This design was run with modified .lib files in place of the original ASAP7 PDK's. Gate delays, capacitances and power were changed (see the excerpt below), so these are not the results of the original ASAP7. The PDK's .lef, .gds and wire RC files are unchanged.

==> config.mk <==
export PLATFORM = asap7
export DESIGN_NAME = seg7_scan_driver
export DESIGN_NICKNAME = d
export VERILOG_FILES = /design/src/rtl/seg7_scan_driver.sv
export SDC_FILE = /design/constraint.sdc
export NUM_CORES = 1
export LEC_CHECK = 0
export ABC_CLOCK_PERIOD_IN_PS = 283
export BC_NLDM_LIB_FILES = /design/modified/asap7sc7p5t_AO_RVT_FF_nldm_211120.lib /design/modified/asap7sc7p5t_INVBUF_RVT_FF_nldm_220122.lib /design/modified/asap7sc7p5t_OA_RVT_FF_nldm_211120.lib /design/modified/asap7sc7p5t_SIMPLE_RVT_FF_nldm_211120.lib /design/modified/asap7sc7p5t_SEQ_RVT_FF_nldm_220123.lib
export BUFFER_PORTS_ARGS = -buffer_cell BUFx2_ASAP7_75t_R
export CAP_MARGIN = 20
export CORE_MARGIN = 2
export CORE_UTILIZATION = 50
export CORNER = BC
export DETAILED_ROUTE_END_ITERATION = 10
export HOLD_SLACK_MARGIN = 15.0
export MAX_ROUTING_LAYER = M5
export PLACE_DENSITY = 0.79
export SETUP_SLACK_MARGIN = 15.0
export SYNTH_ARGS = -nofsm -noshare
export SYNTH_HDL_FRONTEND = slang
export SYNTH_SLANG_ARGS = --single-unit
export TNS_END_PERCENT = 5
==> constraint.sdc <==
# times in ps, capacitances in fF
create_clock -name clk -period 283 [get_ports clk]
set_input_delay 14.15 -clock clk [delete_from_list [all_inputs] [get_ports clk]]
set_output_delay 14.15 -clock clk [all_outputs]
set_load 2 [all_outputs]
==> src/rtl/seg7_scan_driver.sv <==
// seg7_scan_driver
//   Scans six BCD digits from the clock/alarm core onto a 4-digit
//   common-anode 7-segment display. The digits, mode and page select are
//   captured once per scan frame so a frame never shows a mix of old and
//   new values. The field under edit can blink. Alarm mode is marked on
//   the decimal point of the rightmost digit.
//
//   Build option: define SEG7_BLINK_EN to build the blink counter and the
//   field blanking. Without it, pos, edit_en and BLINK_DIV have no effect
//   and every digit is always lit.
//
//   Parameters
//     REFRESH_DIV  clk cycles each digit stays lit (must be >= 2)
//     BLINK_DIV    clk cycles per blink half-period (blink build only)
//
//   Ports
//     clk                 system clock, rising edge
//     rst                 asynchronous active-high reset, blanks display
//     h2 h1 m2 m1 s2 s1   BCD digits (codes 10..15 show a dash)
//     pos                 edit cursor: 0 = minutes field, 1 = hours field
//     mode                0 = clock, 1 = alarm (forces HH:MM page, dp on digit 0)
//     edit_en             blinking of the field under the cursor enabled
//     show_sec            0 = HH:MM page, 1 = MM:SS page
//     seg                 segments {g,f,e,d,c,b,a}, active-low
//     dp                  decimal point, active-low
//     an                  anodes, active-low, an[0] is the rightmost digit
module seg7_scan_driver #(
    parameter int unsigned REFRESH_DIV = 100_000,
    parameter int unsigned BLINK_DIV   = 25_000_000
) (
    input  logic       clk,
    input  logic       rst,
    input  logic [3:0] h2,
    input  logic [3:0] h1,
    input  logic [3:0] m2,
    input  logic [3:0] m1,
    input  logic [3:0] s2,
    input  logic [3:0] s1,
    input  logic       pos,
    input  logic       mode,
    input  logic       edit_en,
    input  logic       show_sec,
    output logic [6:0] seg,
    output logic       dp,
    output logic [3:0] an
);

    localparam int unsigned RCNT_W = (REFRESH_DIV > 1) ? $clog2(REFRESH_DIV) : 1;
    localparam logic [RCNT_W-1:0] RCNT_LAST = RCNT_W'(REFRESH_DIV - 1);

    typedef struct packed {
        logic [3:0] h2;
        logic [3:0] h1;
        logic [3:0] m2;
        logic [3:0] m1;
        logic [3:0] s2;
        logic [3:0] s1;
        logic       mode;
        logic       show_sec;
    } shadow_t;

    logic [RCNT_W-1:0] rcnt_q, rcnt_d;
    logic [1:0]        idx_q, idx_d;
    shadow_t           sh_q, sh_d;
    logic [3:0]        an_q, an_d;
    logic [6:0]        seg_q, seg_d;
    logic              dp_q, dp_d;

    logic              rcnt_wrap;
    logic              frame_start;
    logic              sec_page;
    logic              blank;
    logic [3:0]        cur_digit;

    function automatic logic [6:0] bcd_to_seg(input logic [3:0] v);
        logic [6:0] p;
        case (v)
            4'd0:    p = 7'b1000000;
            4'd1:    p = 7'b1111001;
            4'd2:    p = 7'b0100100;
            4'd3:    p = 7'b0110000;
            4'd4:    p = 7'b0011001;
            4'd5:    p = 7'b0010010;
            4'd6:    p = 7'b0000010;
            4'd7:    p = 7'b1111000;
            4'd8:    p = 7'b0000000;
            4'd9:    p = 7'b0010000;
            default: p = 7'b0111111;  // dash for non-BCD codes
        endcase
        return p;
    endfunction

    // ------------------------------------------------------------------
    // Scan position and frame snapshot
    // ------------------------------------------------------------------
    always_comb begin
        // NOTE: every output of an always_comb gets a value before any
        // branch; a path that leaves one unassigned infers a latch.
        rcnt_wrap   = (rcnt_q == RCNT_LAST);
        rcnt_d      = rcnt_wrap ? '0 : rcnt_q + RCNT_W'(1);
        idx_d       = rcnt_wrap ? idx_q + 2'd1 : idx_q;
        frame_start = (rcnt_q == '0) && (idx_q == 2'd0);
        sh_d        = sh_q;
        if (frame_start) begin
            sh_d = {h2, h1, m2, m1, s2, s1, mode, show_sec};
        end
    end

    // Alarm mode always shows the HH:MM page.
    assign sec_page = sh_q.show_sec & ~sh_q.mode;

    // ------------------------------------------------------------------
    // Blink phase and field blanking
    // ------------------------------------------------------------------
`ifdef SEG7_BLINK_EN
    localparam int unsigned BCNT_W = (BLINK_DIV > 1) ? $clog2(BLINK_DIV) : 1;
    localparam logic [BCNT_W-1:0] BCNT_LAST = BCNT_W'(BLINK_DIV - 1);

    logic [BCNT_W-1:0] bcnt_q, bcnt_d;
    logic              blink_ph_q, blink_ph_d;
    logic              hours_here;
    logic              mins_here;

    always_comb begin
        bcnt_d     = (bcnt_q == BCNT_LAST) ? '0 : bcnt_q + BCNT_W'(1);
        blink_ph_d = (bcnt_q == BCNT_LAST) ? ~blink_ph_q : blink_ph_q;
        // Hours sit on the two left places of the HH:MM page only; minutes
        // sit left on the MM:SS page and right on the HH:MM page.
        hours_here = ~sec_page & idx_q[1];
        mins_here  = sec_page ? idx_q[1] : ~idx_q[1];
        // Cursor and enable are taken live so the edit feedback is immediate.
        blank      = edit_en & blink_ph_q & (pos ? hours_here : mins_here);
    end

    always_ff @(posedge clk or posedge rst) begin
        if (rst) begin
            bcnt_q     <= '0;
            blink_ph_q <= 1'b0;
        end else begin
            bcnt_q     <= bcnt_d;
            blink_ph_q <= blink_ph_d;
        end
    end
`else
    // pos, edit_en and BLINK_DIV have no function in this build; fold them
    // into explicitly unused names.
    localparam int unsigned unused_blink_div = BLINK_DIV;
    logic unused_blink_inputs;
    assign unused_blink_inputs = ^{pos, edit_en};
    assign blank = 1'b0;
`endif

    // ------------------------------------------------------------------
    // Digit select, decode and output register
    // ------------------------------------------------------------------
    always_comb begin
        case (idx_q)
            2'd0:    cur_digit = sec_page ? sh_q.s1 : sh_q.m1;
            2'd1:    cur_digit = sec_page ? sh_q.s2 : sh_q.m2;
            2'd2:    cur_digit = sec_page ? sh_q.m1 : sh_q.h1;
            default: cur_digit = sec_page ? sh_q.m2 : sh_q.h2;
        endcase

        an_d  = an_q;
        seg_d = seg_q;
        dp_d  = dp_q;
        // The edge that sees rcnt == 0 is the one on which idx or the
        // shadows have just changed; holding the drawing there keeps every
        // digit lit for exactly REFRESH_DIV cycles and makes the first
        // digit after reset appear one edge after the shadow load.
        if (rcnt_q != '0) begin
            if (blank) begin
                an_d  = 4'b1111;
                seg_d = 7'b1111111;
                dp_d  = 1'b1;
            end else begin
                an_d  = ~(4'b0001 << idx_q);
                seg_d = bcd_to_seg(cur_digit);
                // Colon substitute on idx 2; alarm marker on idx 0.
                dp_d  = ~((idx_q == 2'd2) | ((idx_q == 2'd0) & sh_q.mode));
            end
        end
    end

    always_ff @(posedge clk or posedge rst) begin
        if (rst) begin
            // NOTE: the shadow registers are reset like any other state so
            // nothing reads X before the first frame snapshot.
            rcnt_q <= '0;
            idx_q  <= 2'd0;
            sh_q   <= '0;
            an_q   <= 4'b1111;
            seg_q  <= 7'b1111111;
            dp_q   <= 1'b1;
        end else begin
            // NOTE: non-blocking assignments so every register samples the
            // pre-edge values regardless of statement order.
            rcnt_q <= rcnt_d;
            idx_q  <= idx_d;
            sh_q   <= sh_d;
            an_q   <= an_d;
            seg_q  <= seg_d;
            dp_q   <= dp_d;
        end
    end

    assign seg = seg_q;
    assign dp  = dp_q;
    assign an  = an_q;

endmodule
==> asap7_excerpts/config.mk <==
# Excerpt of asap7/config.mk
# A value set with ?= is a default, which the design's own settings replace.
export DONT_USE_CELLS          = *x1p*_ASAP7* *xp*_ASAP7*
export DONT_USE_CELLS          += SDF* ICG*
export PLACE_DENSITY ?= 0.60
export MIN_ROUTING_LAYER       ?= M2
export MIN_CLK_ROUTING_LAYER   ?= M4
export MAX_ROUTING_LAYER       ?= M7
==> asap7_excerpts/tech.lef <==
# Excerpt of asap7/lef/asap7_tech_1x_201209.lef
LAYER M2
  TYPE ROUTING ;
  DIRECTION HORIZONTAL ;
  WIDTH 0.018 ;
  PITCH 0.045 0.036 ;
END M2
LAYER M3
  TYPE ROUTING ;
  DIRECTION VERTICAL ;
  PITCH 0.036 ;
  WIDTH 0.018 ;
END M3
LAYER M4
  TYPE ROUTING ;
  DIRECTION HORIZONTAL ;
  PITCH 0.048 ;
  WIDTH 0.024 ;
END M4
LAYER M5
  TYPE ROUTING ;
  DIRECTION VERTICAL ;
  PITCH 0.048 ;
  WIDTH 0.024 ;
END M5
LAYER M6
  TYPE ROUTING ;
  DIRECTION HORIZONTAL ;
  PITCH 0.064 ;
  WIDTH 0.032 ;
END M6
LAYER M7
  TYPE ROUTING ;
  DIRECTION VERTICAL ;
  PITCH 0.064 ;
  WIDTH 0.032 ;
  TYPE ROUTING ;
  DIRECTION VERTICAL ;
END M7
# Excerpt of asap7/lef/asap7sc7p5t_28_R_1x_220121a.lef
SITE asap7sc7p5t
  CLASS CORE ;
  SIZE 0.054 BY 0.270 ;
END asap7sc7p5t
==> asap7_excerpts/setRC.tcl <==
# Excerpt of asap7/setRC.tcl
# kohm/um and fF/um, for estimates until the routed wires are extracted.
set_layer_rc -layer M2 -resistance 4.62311E-02 -capacitance 1.84542E-01
set_layer_rc -layer M3 -resistance 3.63251E-02 -capacitance 1.53955E-01
set_layer_rc -layer M4 -resistance 2.03083E-02 -capacitance 1.89434E-01
set_layer_rc -layer M5 -resistance 1.93005E-02 -capacitance 1.71593E-01
set_layer_rc -layer M6 -resistance 1.18619E-02 -capacitance 1.76146E-01
set_layer_rc -layer M7 -resistance 1.25311E-02 -capacitance 1.47030E-01
set_wire_rc -signal -resistance 3.23151E-02 -capacitance 1.73323E-01
set_wire_rc -clock -resistance 5.13971E-02 -capacitance 1.44549E-01
==> asap7_excerpts/modified/cells.lib <==
/* modified .lib: these are not the original PDK's values */
/* An excerpt, not the whole library; the values are the modified ones that the flow read. It holds,
   for a selection of cell families, the type with the most total area after synthesis of the first
   run. It also covers part of the worst setup path after synthesis of the first run. Some of that
   path's arcs have their delay table, with only the index points near the path's slews and loads.
   Further tables are examples, with their first few index points only. All files have the units and
   conditions of the first. Other cells, attributes and tables are omitted. */
/* /design/modified/asap7sc7p5t_AO_RVT_FF_nldm_211120.lib (modified) */
library (asap7sc7p5t_AO_RVT_FF_nldm_211120) {
  delay_model : table_lookup;
  capacitive_load_unit (1,ff);
  leakage_power_unit : "1pW";
  time_unit : "1ps";
  voltage_unit : "1V";
  input_threshold_pct_fall : 50;
  input_threshold_pct_rise : 50;
  nom_voltage : 0.77;
  output_threshold_pct_fall : 50;
  output_threshold_pct_rise : 50;
  slew_lower_threshold_pct_fall : 10;
  slew_lower_threshold_pct_rise : 10;
  slew_upper_threshold_pct_fall : 90;
  slew_upper_threshold_pct_rise : 90;
  lu_table_template (delay_template_7x7_x1) {
    variable_1 : input_net_transition;
    variable_2 : total_output_net_capacitance;
  }
  cell (AO21x1_ASAP7_75t_R) {
    area : 0.08748;
    leakage_power () {
      value : 126.303;
    }
    pin (Y) {
      direction : output;
      function : "(A1 * A2) + (B)";
      timing () {
        related_pin : "A1";
        timing_sense : positive_unate;
        timing_type : combinational;
        cell_rise (delay_template_7x7_x1) {
          index_1 ("5, 10, 20");
          index_2 ("0.72, 1.44");
          values ( \
            "13.1669, 15.5959", \
            "14.1044, 16.5374", \
            "15.6567, 18.1341" \
          );
        }
      }
    }
    pin (A1) {
      direction : input;
      capacitance : 0.76881;
      rise_capacitance : 0.76881;
      fall_capacitance : 0.75838;
    }
    pin (A2) {
      direction : input;
      capacitance : 0.786375;
      rise_capacitance : 0.786375;
      fall_capacitance : 0.786161;
    }
    pin (B) {
      direction : input;
      capacitance : 0.786734;
      rise_capacitance : 0.777254;
      fall_capacitance : 0.786734;
    }
  }
}
/* /design/modified/asap7sc7p5t_INVBUF_RVT_FF_nldm_220122.lib (modified) */
library (asap7sc7p5t_INVBUF_RVT_FF_nldm_211120) {
  lu_table_template (delay_template_7x7_x1) {
    variable_1 : input_net_transition;
    variable_2 : total_output_net_capacitance;
  }
  cell (BUFx2_ASAP7_75t_R) {
    area : 0.0729;
    leakage_power () {
      value : 101.765;
    }
    pin (Y) {
      direction : output;
      function : "A";
      timing () {
        related_pin : "A";
        timing_sense : positive_unate;
        timing_type : combinational;
        cell_rise (delay_template_7x7_x1) {
          index_1 ("5, 10");
          index_2 ("1.44, 2.88");
          values ( \
            "14.7579, 17.4177", \
            "16.5312, 19.1842" \
          );
        }
      }
    }
    pin (A) {
      direction : input;
      capacitance : 0.727073;
      rise_capacitance : 0.727073;
      fall_capacitance : 0.72665;
    }
  }
  cell (INVx1_ASAP7_75t_R) {
    area : 0.04374;
    leakage_power () {
      value : 54.1429;
    }
    pin (Y) {
      direction : output;
      function : "!A";
      timing () {
        related_pin : "A";
        timing_sense : negative_unate;
        timing_type : combinational;
        cell_rise (delay_template_7x7_x1) {
          index_1 ("5, 10, 20");
          index_2 ("0.72, 1.44");
          values ( \
            "3.60364, 4.97388", \
            "4.62915, 6.14069", \
            "6.08044, 8.08822" \
          );
        }
      }
    }
    pin (A) {
      direction : input;
      capacitance : 0.895668;
      rise_capacitance : 0.895618;
      fall_capacitance : 0.895668;
    }
  }
}
/* /design/modified/asap7sc7p5t_OA_RVT_FF_nldm_211120.lib (modified) */
library (asap7sc7p5t_OA_RVT_FF_nldm_211120) {
  lu_table_template (delay_template_7x7_x1) {
    variable_1 : input_net_transition;
    variable_2 : total_output_net_capacitance;
  }
  power_lut_template (power_template_7x7_x1) {
    variable_1 : input_transition_time;
    variable_2 : total_output_net_capacitance;
  }
  cell (OA21x2_ASAP7_75t_R) {
    area : 0.10206;
    leakage_power () {
      value : 203.636;
    }
    pin (Y) {
      direction : output;
      function : "(A1 * B) + (A2 * B)";
      timing () {
        related_pin : "A1";
        timing_sense : positive_unate;
        timing_type : combinational;
        cell_rise (delay_template_7x7_x1) {
          index_1 ("5, 10");
          index_2 ("1.44, 2.88");
          values ( \
            "18.9361, 22", \
            "20.7055, 23.7701" \
          );
        }
      }
      internal_power () {
        related_pin : "B";
        when : "(!A1 * A2)";
        rise_power (power_template_7x7_x1) {
          index_1 ("5, 10");
          index_2 ("1.44, 2.88, 5.76");
          values ( \
            "0.236577, 0.247525, 0.259725", \
            "0.230148, 0.24037, 0.253219" \
          );
        }
      }
    }
    pin (A1) {
      direction : input;
      capacitance : 0.939903;
      rise_capacitance : 0.927382;
      fall_capacitance : 0.939903;
    }
    pin (A2) {
      direction : input;
      capacitance : 0.985705;
      rise_capacitance : 0.985705;
      fall_capacitance : 0.9856;
    }
    pin (B) {
      direction : input;
      capacitance : 0.967208;
      rise_capacitance : 0.967208;
      fall_capacitance : 0.956463;
    }
  }
}
/* /design/modified/asap7sc7p5t_SIMPLE_RVT_FF_nldm_211120.lib (modified) */
library (asap7sc7p5t_SIMPLE_RVT_FF_nldm_250407) {
  lu_table_template (delay_template_7x7) {
    variable_1 : input_net_transition;
    variable_2 : total_output_net_capacitance;
  }
  power_lut_template (power_template_7x7) {
    variable_1 : input_transition_time;
    variable_2 : total_output_net_capacitance;
  }
  cell (AND2x4_ASAP7_75t_R) {
    area : 0.1458;
    pin (Y) {
      direction : output;
      function : "(A * B)";
      timing () {
        related_pin : "B";
        timing_sense : positive_unate;
        timing_type : combinational;
        cell_rise (delay_template_7x7) {
          index_1 ("5, 10");
          index_2 ("2.88, 5.76");
          values ( \
            "14.0492, 16.5452", \
            "15.5063, 17.9984" \
          );
        }
      }
    }
    pin (A) {
      direction : input;
      capacitance : 1.6473;
      rise_capacitance : 1.6473;
      fall_capacitance : 1.61429;
    }
    pin (B) {
      direction : input;
      capacitance : 1.58746;
      rise_capacitance : 1.58464;
      fall_capacitance : 1.58746;
    }
  }
  cell (AND3x1_ASAP7_75t_R) {
    area : 0.08748;
    cell_leakage_power : 76.0891;
    leakage_power () {
      value : 76.0891;
    }
    pin (Y) {
      direction : output;
      function : "(A * B * C)";
    }
    pin (A) {
      direction : input;
      capacitance : 0.95385;
      rise_capacitance : 0.952536;
      fall_capacitance : 0.95385;
    }
    pin (B) {
      direction : input;
      capacitance : 0.894173;
      rise_capacitance : 0.894173;
      fall_capacitance : 0.877863;
    }
    pin (C) {
      direction : input;
      capacitance : 0.942309;
      rise_capacitance : 0.942309;
      fall_capacitance : 0.924878;
    }
  }
  cell (NAND2x1_ASAP7_75t_R) {
    area : 0.08748;
    cell_leakage_power : 77.4042;
    leakage_power () {
      value : 77.4042;
    }
    pin (Y) {
      direction : output;
      function : "(!A) + (!B)";
      timing () {
        related_pin : "A";
        timing_sense : negative_unate;
        timing_type : combinational;
        cell_rise (delay_template_7x7) {
          index_1 ("5, 10");
          index_2 ("0.72, 1.44");
          values ( \
            "5.66111, 7.12276", \
            "6.85761, 8.32799" \
          );
        }
      }
      internal_power () {
        related_pin : "B";
        rise_power (power_template_7x7) {
          index_1 ("5, 10");
          index_2 ("0.72, 1.44, 2.88");
          values ( \
            "0.230503, 0.252014, 0.271697", \
            "0.210232, 0.228896, 0.250604" \
          );
        }
      }
    }
    pin (A) {
      direction : input;
      capacitance : 1.46741;
      rise_capacitance : 1.46741;
      fall_capacitance : 1.42162;
    }
    pin (B) {
      direction : input;
      capacitance : 1.46955;
      rise_capacitance : 1.46736;
      fall_capacitance : 1.46955;
    }
  }
  cell (NOR2x1_ASAP7_75t_R) {
    area : 0.08748;
    cell_leakage_power : 65.5982;
    leakage_power () {
      value : 65.5982;
    }
    pin (Y) {
      direction : output;
      function : "(!A * !B)";
      timing () {
        related_pin : "A";
        timing_sense : negative_unate;
        timing_type : combinational;
        cell_rise (delay_template_7x7) {
          index_1 ("5, 10");
          index_2 ("0.72, 1.44, 2.88");
          values ( \
            "8.71783, 11.145, 15.8923", \
            "10.2837, 12.7884, 17.5594" \
          );
        }
      }
    }
    pin (A) {
      direction : input;
      capacitance : 1.15481;
      rise_capacitance : 1.11592;
      fall_capacitance : 1.15481;
    }
    pin (B) {
      direction : input;
      capacitance : 1.17044;
      rise_capacitance : 1.17044;
      fall_capacitance : 1.16836;
    }
  }
  cell (OR3x1_ASAP7_75t_R) {
    area : 0.08748;
    cell_leakage_power : 119.403;
    leakage_power () {
      value : 119.403;
    }
    pin (Y) {
      direction : output;
      function : "(A) + (B) + (C)";
      timing () {
        related_pin : "C";
        timing_sense : positive_unate;
        timing_type : combinational;
        cell_fall (delay_template_7x7) {
          index_1 ("20, 40");
          index_2 ("1.44, 2.88, 5.76");
          values ( \
            "25.1384, 29.4412, 36.908", \
            "27.8001, 32.2272, 39.7996" \
          );
        }
      }
    }
    pin (A) {
      direction : input;
      capacitance : 0.673306;
      rise_capacitance : 0.673306;
      fall_capacitance : 0.672041;
    }
    pin (B) {
      direction : input;
      capacitance : 0.631583;
      rise_capacitance : 0.619504;
      fall_capacitance : 0.631583;
    }
    pin (C) {
      direction : input;
      capacitance : 0.665656;
      rise_capacitance : 0.652158;
      fall_capacitance : 0.665656;
    }
  }
  cell (TIEHIx1_ASAP7_75t_R) {
    area : 0.04374;
    cell_leakage_power : 0.882143;
    leakage_power () {
      value : 0.882143;
    }
    pin (H) {
      direction : output;
      function : "1";
    }
  }
  cell (XOR2x2_ASAP7_75t_R) {
    area : 0.16038;
    cell_leakage_power : 160.874;
    leakage_power () {
      value : 160.874;
    }
    pin (Y) {
      direction : output;
      function : "(A * !B) + (!A * B)";
      timing () {
        related_pin : "B";
        timing_sense : non_unate;
        timing_type : combinational;
        cell_rise (delay_template_7x7) {
          index_1 ("10, 20");
          index_2 ("1.44, 2.88, 5.76");
          values ( \
            "23.3607, 25.7764, 29.8879", \
            "26.0841, 28.4976, 32.6113" \
          );
        }
      }
    }
    pin (A) {
      direction : input;
      capacitance : 1.49374;
      rise_capacitance : 1.37808;
      fall_capacitance : 1.49374;
    }
    pin (B) {
      direction : input;
      capacitance : 1.62261;
      rise_capacitance : 1.62261;
      fall_capacitance : 1.6128;
    }
  }
}
/* /design/modified/asap7sc7p5t_SEQ_RVT_FF_nldm_220123.lib (modified) */
library (asap7sc7p5t_SEQ_RVT_FF_nldm_220123) {
  lu_table_template (delay_template_7x7) {
    variable_1 : input_net_transition;
    variable_2 : total_output_net_capacitance;
  }
  power_lut_template (passive_power_template_7x1) {
    variable_1 : input_transition_time;
  }
  cell (DFFASRHQNx1_ASAP7_75t_R) {
    area : 0.37908;
    leakage_power () {
      value : 291.727;
    }
    pin (QN) {
      direction : output;
      function : "IQN";
      timing () {
        related_pin : "CLK";
        timing_sense : non_unate;
        timing_type : rising_edge;
        cell_fall (delay_template_7x7) {
          index_1 ("5, 10");
          index_2 ("5.76, 11.52");
          values ( \
            "67.6679, 86.3108", \
            "69.5099, 88.1521" \
          );
        }
      }
    }
    pin (CLK) {
      direction : input;
      capacitance : 0.548436;
      rise_capacitance : 0.548436;
      fall_capacitance : 0.548224;
      internal_power () {
        when : "(!D * !RESETN * !SETN * !QN)";
        rise_power (passive_power_template_7x1) {
          index_1 ("5, 10, 20");
          values ( \
            "0.291015, 0.286804, 0.282726" \
          );
        }
      }
    }
    pin (D) {
      direction : input;
      capacitance : 0.679538;
      rise_capacitance : 0.679538;
      fall_capacitance : 0.676357;
    }
    pin (RESETN) {
      direction : input;
      capacitance : 0.875171;
      rise_capacitance : 0.875171;
      fall_capacitance : 0.87233;
    }
    pin (SETN) {
      direction : input;
      capacitance : 1.26926;
      rise_capacitance : 1.2667;
      fall_capacitance : 1.26926;
    }
    ff (IQN,IQNN) {
      clear : "!SETN";
      clocked_on : "CLK";
      next_state : "!D";
      preset : "!RESETN";
    }
  }
}
# results with the modified .lib
# [Use of the excerpt's cells after synthesis of the first run]
[synth_cell_usage] cell_type="DFFASRHQNx1" count=57 area_um2=21.608
[synth_cell_usage] cell_type="OA21x2" count=41 area_um2=4.184
[synth_cell_usage] cell_type="NAND2x1" count=34 area_um2=2.974
[synth_cell_usage] cell_type="XOR2x2" count=11 area_um2=1.764
[synth_cell_usage] cell_type="AND3x1" count=19 area_um2=1.662
[synth_cell_usage] cell_type="AO21x1" count=14 area_um2=1.225
[synth_cell_usage] cell_type="OR3x1" count=12 area_um2=1.050
[synth_cell_usage] cell_type="INVx1" count=18 area_um2=0.787
[synth_cell_usage] cell_type="BUFx2" count=7 area_um2=0.510
[synth_cell_usage] cell_type="NOR2x1" count=3 area_um2=0.262
[synth_cell_usage] cell_type="AND2x4" count=1 area_um2=0.146
[synth_cell_usage] cell_type="TIEHIx1" count=1 area_um2=0.044
[synth_cell_usage] cell_type="types not in the excerpt (24)" count=66 area_um2=7.654
[synth_cell_usage] cell_type="total" count=284 area_um2=43.871

# [Slew, load and delay along the worst setup path after synthesis of the first run]
# Ideal clock, no wire load.
[synth_path_start] path_type="reg-to-reg" launch_clock_arrival_ps=0.0
[synth_path_arcs] cell_type="DFFASRHQNx1" pins="CLK to QN" edges="rise to fall" input_transition_ps=0.0 load_cap_fF=6.20 cell_delay_ps=67.3 out_arrival_ps=67.3
[synth_path_arcs] cell_type="OR5x1" pins="B to Y" edges="fall to fall" input_transition_ps=51.0 load_cap_fF=3.23 cell_delay_ps=46.4 out_arrival_ps=113.6
[synth_path_arcs] cell_type="OR5x1" pins="D to Y" edges="fall to fall" input_transition_ps=25.1 load_cap_fF=3.60 cell_delay_ps=45.2 out_arrival_ps=158.8
[synth_path_arcs] cell_type="OR3x1" pins="C to Y" edges="fall to fall" input_transition_ps=26.8 load_cap_fF=2.20 cell_delay_ps=28.3 out_arrival_ps=187.2
[synth_path_arcs] cell_type="OR2x2" pins="B to Y" edges="fall to fall" input_transition_ps=16.6 load_cap_fF=4.57 cell_delay_ps=24.8 out_arrival_ps=212.0
[synth_path_arcs] cell_type="OR4x1" pins="D to Y" edges="fall to fall" input_transition_ps=16.2 load_cap_fF=1.61 cell_delay_ps=31.0 out_arrival_ps=243.0
[synth_path_arcs] cell_type="XOR2x2" pins="B to Y" edges="fall to rise" input_transition_ps=15.4 load_cap_fF=1.58 cell_delay_ps=25.1 out_arrival_ps=268.0
[synth_path_arcs] cell_type="AND2x4" pins="B to Y" edges="rise to rise" input_transition_ps=9.0 load_cap_fF=0.68 cell_delay_ps=13.3 out_arrival_ps=281.3
[synth_capture] arrival_time_ps=281.3 required_time_ps=265.5 path_slack_ps=-15.8

# results with the modified .lib
==> flow_summary.ini, run 1 <==
[outcome]
status = complete, but fails checks
violations = negative setup slack

[timing]
setup_violations = 3
fin_crit_sh_pct = 100.7
worstMarginPinSlew_ps = 89.47
grt_setup_unrepaired = yes
relSlewSlack_pct = 72.04
final_hold_viol_count = 0
finalClockSkew_ps = 5.589
fin_ws_ps = -2.067
maxSlewViolCount = 0
finalSetupTns_ps = -2.929
min_period_ps = 285.1
fmax_mhz = 3508

[placed_design]
hpwlAfterDp_um = 603.9
dpl_cell_area_um2 = 51.77
gp_routability_congestion = 0.6024
io_buffer_count = 39

[hold_path]
worstHoldStart = m2[3]
min_path_type = input pin to register

[clocking]
clk_pin_slew_ps = 29
insertion_delay_ps = 57
clk_path_buf_depth = 2
numCtsBuffers = 9
cts_sinks = 57
tritoncts = done
htree_levels = 3
cts-root-buf = BUFx2

[setup_path]
crit_required_ps = 323
cp-startpoint = sh_q[1]
arrival_ps = 325
r2r-start = sh_q[1]
critPathKind = register to register
critPathCaptureType = register
worstSetupStartpointType = register
cp_max_fo = 7

[synthesis]
async_flop_share_pct = 100.0
yosys.area.top_type = DFFASRHQNx1
synth_compound_area_share_pct = 19.61
synth.most_common_cell = DFFASRHQNx1
yosys.area_share.adder_pct = 0
synth_common_cells = DFFASRHQNx1 (57), OA21x2 (41), NAND2x1 (34), AND3x1 (19), INVx1 (18)
synthXorXnorAreaFrac_pct = 4.752
synthSimpleGateAreaFrac_pct = 19.91
synthCells = 284
yosysSeqAreaShare_pct = 49.25
synth_area_leaders = DFFASRHQNx1 (49%), OA21x2 (9.5%), NAND2x1 (6.8%)
netlist.area_leader.share_pct = 49.25
avgSynthCellArea_um2 = 0.1545
synth.distinct_cells = 36
synth_comb_area_leader = simple AND/OR/NAND/NOR gates
syn_area_um2 = 43.87
ys_ff_latch = 57
ys.flop_type = DFFASRHQNx1
synthesis.yosys.warnings = 1

[detailed_routing]
drt-pass1-iter-count = 4
wl_m4_um = 93
avgRoutedWirePerCell_um = 1.750
dr_wl_m3_um = 542
drt_iter0_drc = 147
top_layer = M5
m2Wirelength_um = 363
drc = 0
antenna_left = 0
via_per_inst = 6.101
wl_um = 1020
num_vias = 3557

[cells_and_area]
area_delta_synth_final_pct = 40.25
fin_nets = 540
drive_gt1_share_pct = 54.17
antenna_cells = 0
fill_cells = 360
final_area_um2 = 61.53

[global_routing]
grt_pass1_wl_um = 1626
grtUsageTotal_pct = 9.152
grt_overflow = 0
grt_pass1_vias = 3413
grt_max_degree = 34

[power_and_ir_drop]
power_mw = 0.6176
p_per_area_nw_per_um2 = 10040
ir_worst_vdd_uv = 3404
total_leakage_power_nw = 44.58

[floorplanning]
rows = 34
coreArea_um2 = 85.26
io_pins = 42
dieArea_um2 = 178.7
start_util_pct = 51.45
die_width_um = 13.37
die_h_um = 13.37

[flow_run]
cap_violations = 0
timing repair:
| item | CTS | global route |
|---|---|---|
| setup buffers | 5 | 0 |
| hold buffers | 101 | 5 |
| endpoints found under the setup margin | 9 | 11 |
| hold endpoints to repair | 50 | 5 |
| pin swaps | 13 | 11 |
| resized for setup | 1 | 1 |
flip-flops by register name (all words and copies together), names as in the netlist:
signal	count
sh_q	26
idx_q	2
an	4
rcnt_q	17
dp	1
seg	7
per-stage QoR:
step | setup WS (ps) | instances | hold WS (ps) | utilization (%)
floorplan | -11.65 | 340 | 16.31 | -
global placement | 0.6532 | 456 | 30.41 | 60.72
detailed placement | -1.313 | 456 | 30.55 | 60.72
CTS | -0.8819 | 578 | 8.002 | 71.72
global route | -7.301 | 583 | 16.10 | 72.16
finish | -2.067 | 583 | 17.83 | 72.16
path summary, 6_finish.rpt:
kind                              end  slack (ps)  cells past startpoint
hold / removal               sh_q[17]          18                      5
hold reg to reg                seg[3]          48                      1
setup / recovery               seg[1]          -2                      7
max in group asynchronous  rcnt_q[12]         185                      6
setup reg to reg               seg[1]          -2                      7
min in group asynchronous      seg[6]          21                      5
report_power, final:
part           leakage (nW)  switching (mW)  internal (mW)
registers              10.0          0.0117          0.203
clock network          1.36           0.132          0.123
logic                  33.2          0.0688         0.0794
total                  44.6           0.213          0.405
routing by layer:
layer / up-vias / track usage [%]
M5: 0 / 2.179
M1: 1374 / -
M4: 24 / 1.973
M6: 0 / -
M7: - / -
M2: 1925 / 14.93
M3: 234 / 14.92
worst max-delay path: stages (launching register included):
cell and delay (ps):
DFFASRHQNx1 70, BUFx3 30, AND3x1 15, OA33x2 34, OA211x2 47, XOR2x2 29, AO221x1 21, OA21x2 20
cells by family (layout without fill, tap and decap cells):
kind of cell,after synthesis,after routing
AND/OR/NAND/NOR,96,96
AO/OA/AOI/OAI,79,79
flip-flops,57,57
buffers and inverters,38,213
XOR/XNOR,13,13
other,1,57
layout make-up:
type	count	area [µm²]	area share, %
clock inverter	3	0.2187	0.3555
tie	57	2.493	4.052
timing repair buffer	176	13.40	21.78
tap	68	1.983	3.223
multi-input combinational	188	19.49	31.68
sequential	57	21.61	35.12
clock buffer	13	1.298	2.109
inverter	21	1.035	1.682
cells in the final DEF, fill, tap and decap left out, drive strengths merged, types with 5 or more instances in the layout:
cell	instances
NAND2	34
OR3	12
OR4	5
OAI21	5
BUF	189
DFFASRHQN	57
AND4	5
OA21	41
TIEHI	57
AO21	14
AND3	19
OA211	7
INV	24
XOR2	11
OR2	11
Power figures use the tool's default switching activity.
==> inputs of run 2 (changes only) <==
- SKIP_LAST_GASP: default -> 1
# results with the modified .lib
==> run 2 against run 1 <==
  * The flow still finishes with violations (negative setup slack)
  * Cell count did not move
  * Die area did not move
  * Register-to-register slack barely moved
  * Hold slack improved by 0.13 ps
  * Sequential share of layout area about the same
  * Global-route usage about the same
  * Wire length increased by 0.49%
  * Utilization decreased by 0.085 points
  * Combinational power hardly changed
  * Cell area is 0.12% lower
  * Critical path depth stayed put
  * Sequential power about the same
  * Largest cell class unchanged
  * Largest power group unchanged
==> flow_summary.ini, run 2 (synthesis gave the netlist of run 1 again) <==
[outcome]
status = complete, but fails checks
violations = negative setup slack

[global_routing]
grt_overflow = 0
grtUsageTotal_pct = 9.188
grt_pass1_wl_um = 1631
grt_max_degree = 34
grt_pass1_vias = 3437

[floorplanning]
start_util_pct = 51.45
die_width_um = 13.37
die_h_um = 13.37
coreArea_um2 = 85.26
rows = 34
io_pins = 42
dieArea_um2 = 178.7

[timing]
fin_crit_sh_pct = 100.6
fin_ws_ps = -1.659
fmax_mhz = 3513
grt_setup_unrepaired = yes
setup_violations = 3
worstMarginPinSlew_ps = 89.68
finalSetupTns_ps = -3.251
relSlewSlack_pct = 71.97
finalClockSkew_ps = 5.347
final_hold_viol_count = 0
holdWs_ps = 17.96
maxSlewViolCount = 0
min_period_ps = 284.7

[detailed_routing]
dr_wl_m3_um = 539
drt_iter0_drc = 125
drt-pass1-iter-count = 4
avgRoutedWirePerCell_um = 1.758
wl_m4_um = 97
antenna_left = 0
wl_um = 1025
top_layer = M5
drc = 0
m2Wirelength_um = 362
num_vias = 3603
via_per_inst = 6.180

[power_and_ir_drop]
power_mw = 0.6167
p_per_area_nw_per_um2 = 10030
ir_worst_vdd_uv = 3392
total_leakage_power_nw = 44.48

[cells_and_area]
fin_util_pct = 72.08
final_cell_mix = BUFx2 (154), DFFASRHQNx1 (57), TIEHIx1 (57)
fill_cells = 362
antenna_cells = 0
fin_nets = 540
final_common_cell = BUFx2
multi_input_area_um2 = 19.42
final_area_um2 = 61.45
stdcell_count = 583
final-seq-area_um2 = 21.61
drive_gt1_share_pct = 53.79
area_delta_synth_final_pct = 40.08
top_register = sh_q
largest_reg_flops = 26

[setup_path]
critPathCaptureType = register
path_delay_family = compound AO/OA/AOI/OAI gates
critPathSlowestCell = DFFASRHQNx1
cp_max_fo = 7
crit_required_ps = 322
critPathKind = register to register
worstSetupStartpointType = register
worstPathCellList = BUFx3 -> AND3x1 -> OA33x2 -> OA211x2 -> XOR2x2 -> AO221x1 -> OA21x2
slowest_delay_ps = 70
arrival_ps = 324
worst-path-buf-inv = 1

[clocking]
insertion_delay_ps = 56
tritoncts = done
clk_pin_slew_ps = 29
post_cts_resized = 0
numCtsBuffers = 9
clk_path_buf_depth = 2
cts-root-buf = BUFx2
cts_sinks = 57
htree_levels = 3

[hold_path]
min_path_type = input pin to register

[placed_design]
gp_routability_congestion = 0.6024
dpl_cell_area_um2 = 51.77
preCtsSetupSlack_ps = -1.313
dp_cells = 456
io_buffer_count = 39
hpwlAfterDp_um = 603.9

[flow_run]
cap_violations = 0
## run 2: cell count changes in the layout (fill, tap and decap cells not counted)
cell     previous run  this run
AND3x2              1         0
NAND2x2             1         0
AND3x1             18        19
NAND2x1            33        34
## run 2: where the power goes
part	switching [mW]	internal (mW)
clock network	0.132	0.122
logic	0.0685	0.0793
registers	0.0118	0.203
## run 2: per-layer routing
metal,up-vias,track usage (%)
M1,1374,-
M2,1946,14.89
M3,256,15.07
M4,27,1.973
M5,0,2.179
M6,0,-
M7,-,-
## run 2: layout make-up
class                           instances  share of cell area, %
Clock buffer                           13                  2.112
Tap cell                               68                  3.227
Multi-Input combinational cell        188                  31.60
Timing Repair Buffer                  176                  21.80
Inverter                               21                  1.684
Clock inverter                          3                 0.3559
Tie cell                               57                  4.057
Sequential cell                        57                  35.16
## run 2: path summary, 6_finish.rpt
check / slack, ps / depth (start not counted) / start / endpoint
worst min-delay path: 18 / 5 / m2[3] / sh_q[17]
worst max register to register: -2 / 7 / sh_q[1] / seg[1]
min in group asynchronous: 22 / 5 / rst / seg[2]
max in group asynchronous: 185 / 6 / rst / rcnt_q[12]
worst min register to register: 48 / 1 / seg[3] / seg[3]
worst max-delay path: -2 / 7 / sh_q[1] / seg[1]
## run 2: worst reg2reg max path, stage by stage (launching register included)
cell and delay (ps):
DFFASRHQNx1 70, BUFx3 30, AND3x1 15, OA33x2 34
OA211x2 47, XOR2x2 31, AO221x1 21, OA21x2 20
## run 2: what timing repair did
item	in CTS	in global routing
setup endpoints to repair	9	11
setup buffers	5	0
hold buffers	101	5
pin swaps	3	1
endpoints found under the hold margin	50	5
==> inputs of run 3 (changes only) <==
- ABC_AREA: default -> 1
- PLACE_DENSITY: 0.79 -> 0.78
- SLEW_MARGIN: default -> 20
# results with the modified .lib
==> run 3 against run 2 <==
  * The run now ends clean
  * Count of clock-buffer cells in the layout increased by 2
  * Highest routed layer unchanged
  * Via count increased by 3.3%
  * First-iteration DRC count decreased by 41%
  * Register-to-register slack improved by 21 ps
  * Sequential share of layout area decreased by 3.3 points
  * Die area increased by 12%
  * Wire length decreased by 5.7%
  * Maximum frequency increased by 7.9%
  * Utilization decreased by 2.7 points
  * Critical path depth increased by 3
  * Non-clock buffer count decreased by 24
  * Flip-flop and latch count unchanged
==> flow_summary.ini, run 3 <==
[synthesis]
ys.flop_type = DFFASRHQNx1
synth_common_cells = INVx1 (71), NAND2x1 (66), DFFASRHQNx1 (57), NAND3x1 (37), AO21x1 (34)
synth.most_common_cell = INVx1
async_flop_share_pct = 100.0
yosysSeqAreaShare_pct = 42.02
yosys.area.top_type = DFFASRHQNx1
synthesis.yosys.warnings = 1
synth_area_leaders = DFFASRHQNx1 (42%), NAND3x1 (12%), NAND2x1 (11%)
synthCells = 373
synth.distinct_cells = 29
syn_area_um2 = 51.42
avgSynthCellArea_um2 = 0.1379
netlist.area_leader.share_pct = 42.02
ys_ff_latch = 57

[setup_path]
cp_max_fo = 17
crit_required_ps = 323
critPathKind = register to register
worstPathCellList = NAND2x1 -> INVx1 -> NAND3x1 -> NOR2x2 -> NAND2x2 -> INVx2 -> BUFx3 -> AO21x1 -> OAI21x1 -> BUFx2
worst-path-buf-inv = 4
slowest_delay_ps = 71
arrival_ps = 304
path_delay_family = buffers and inverters
critPathSlowestCell = DFFASRHQNx1
critPathCaptureType = register
worstSetupStartpointType = register

[floorplanning]
die_width_um = 14.14
dieArea_um2 = 200.0
io_pins = 42
rows = 36
coreArea_um2 = 97.63
die_h_um = 14.14
start_util_pct = 52.67

[cells_and_area]
area_delta_synth_final_pct = 31.78
top_register = sh_q
largest_reg_flops = 26
final_cell_mix = BUFx2 (148), INVx1 (71), NAND2x1 (66)
fin_util_pct = 69.41
drive_gt1_share_pct = 35.32
antenna_cells = 0
stdcell_count = 658
final_common_cell = BUFx2
fill_cells = 486
multi_input_area_um2 = 25.11
final-seq-area_um2 = 21.61
fin_nets = 611

[power_and_ir_drop]
p_sw_share_pct = 34.89
clkPwrFrac_pct = 41.7
power_switching_mw = 0.2146
comb_power_share_pct = 23.3
p_int_mw = 0.4004
total_leakage_power_nw = 44.99
seq_power_share_pct = 34.9
ir_worst_vdd_uv = 3336
p_per_area_nw_per_um2 = 9075

[detailed_routing]
num_vias = 3722
avgRoutedWirePerCell_um = 1.470
wl_um = 967
drt_iter0_drc = 74
via_per_inst = 5.657
drt-pass1-iter-count = 4
antenna_left = 0
drc = 0

[placed_design]
dp_cells = 536
preCtsSetupSlack_ps = 28.26
gp_routability_congestion = 0.6018
io_buffer_count = 39
hpwlAfterDp_um = 648.6

[timing]
grt_setup_unrepaired = yes
worstMarginPinSlew_ps = 121.1
setup_violations = 0
relSlewSlack_pct = 62.17
holdWs_ps = 21.05
maxSlewViolCount = 0
min_period_ps = 263.8
fin_crit_sh_pct = 93.23
final_hold_viol_count = 0
finalClockSkew_ps = 5.826
fin_ws_ps = 19.16
fmax_mhz = 3790
finalSetupTns_ps = 0

[clocking]
cts_sinks = 57
clk_pin_slew_ps = 28
htree_levels = 3
tritoncts = done
post_cts_resized = 0
cts-root-buf = BUFx2
insertion_delay_ps = 56
clk_path_buf_depth = 2
numCtsBuffers = 9

[global_routing]
grtUsageTotal_pct = 8.009
grt_pass1_wl_um = 1620
grt_max_degree = 58
grt_overflow = 0
grt_pass1_vias = 3633

[outcome]
status = finished, final reports clean

[flow_run]
cap_violations = 0

[hold_path]
min_path_type = input pin to register
## run 3: changes by cell type after synthesis, sizes merged, moves of 5 or more
| cell | delta |
|---|---|
| AOI21 | +5 |
| OA21 | -39 |
| BUF | -6 |
| OAI21 | +13 |
| NAND3 | +37 |
| OA211 | -7 |
| OR2 | -9 |
| NAND2 | +40 |
| INV | +57 |
| OR3 | -10 |
| AND3 | -6 |
| NOR2 | +17 |
| AO21 | +20 |
## run 3: cells by family (layout without fill, tap and decap cells)
logic type | after synthesis | in the layout | share of synthesized area, %
xor+xnor | 10 | 10 | 3.119
flops | 57 | 57 | 42.02
other cells | 1 | 57 | 0.08506
simple gates | 156 | 156 | 34.05
compound gates | 60 | 60 | 11.65
buf+inv | 89 | 246 | 9.073
## run 3: per-stage QoR
stage          power (mW)  area (µm²)
2_1_floorplan      0.3058       53.87
3_3_place_gp       0.3265       58.35
3_5_place_dp       0.3281       58.35
4_1_cts            0.6117       67.00
5_1_grt            0.6356       67.77
6_report           0.6150       67.77
## run 3: path summary, 6_finish.rpt
| kind | start | to | cells after the start | slack (ps) |
|---|---|---|---|---|
| worst max-delay path | rcnt_q[13] | sh_q[3] | 10 | 19 |
| worst min-delay path | m2[2] | sh_q[16] | 6 | 21 |
| worst max register to register | rcnt_q[13] | sh_q[3] | 10 | 19 |
| worst min register to register | seg[6] | seg[6] | 1 | 51 |
| max in group asynchronous | rst | seg[3] | 7 | 174 |
| min in group asynchronous | rst | sh_q[8] | 7 | 27 |
## run 3: repair_timing
action | CTS | global route
hold buffers | 97 | 1
setup buffers | 0 | 8
endpoints found under the setup margin | 0 | 12
endpoints found under the hold margin | 83 | 1
## run 3: power groups by stage
stage	Clock [mW]	Sequential, mW	Combinational [mW]
floorplan	0	0.219	0.0866
global placement	0	0.220	0.106
detailed placement	0	0.221	0.107
CTS	0.259	0.215	0.138
global route	0.270	0.215	0.150
finish	0.257	0.215	0.143
## run 3: layer usage
layer  GRT usage, %  wire length [µm]  up-vias
M5            2.081                31        0
M4            2.093                81       26
M7                -                 0        -
M3            12.52               483      165
M6                -                 0        0
M2            13.26               371     2019
M1                -                 -     1512
## run 3: final cells by class
cell class	count	share of cell area [%]
Inverter	78	5.207
Sequential cell	57	31.88
Tap cell	72	3.098
Multi-Input combinational cell	226	37.05
Clock buffer	15	2.216
Timing Repair Buffer	152	16.76
Tie cell	57	3.679
Clock inverter	1	0.1076
## run 3: worst reg2reg max path: stages (launching register included)
cell         delay [ps]
DFFASRHQNx1          71
NAND2x1              12
INVx1                 7
NAND3x1              10
NOR2x2               21
NAND2x2              13
INVx2                20
BUFx3                39
AO21x1               28
OAI21x1               9
BUFx2                20
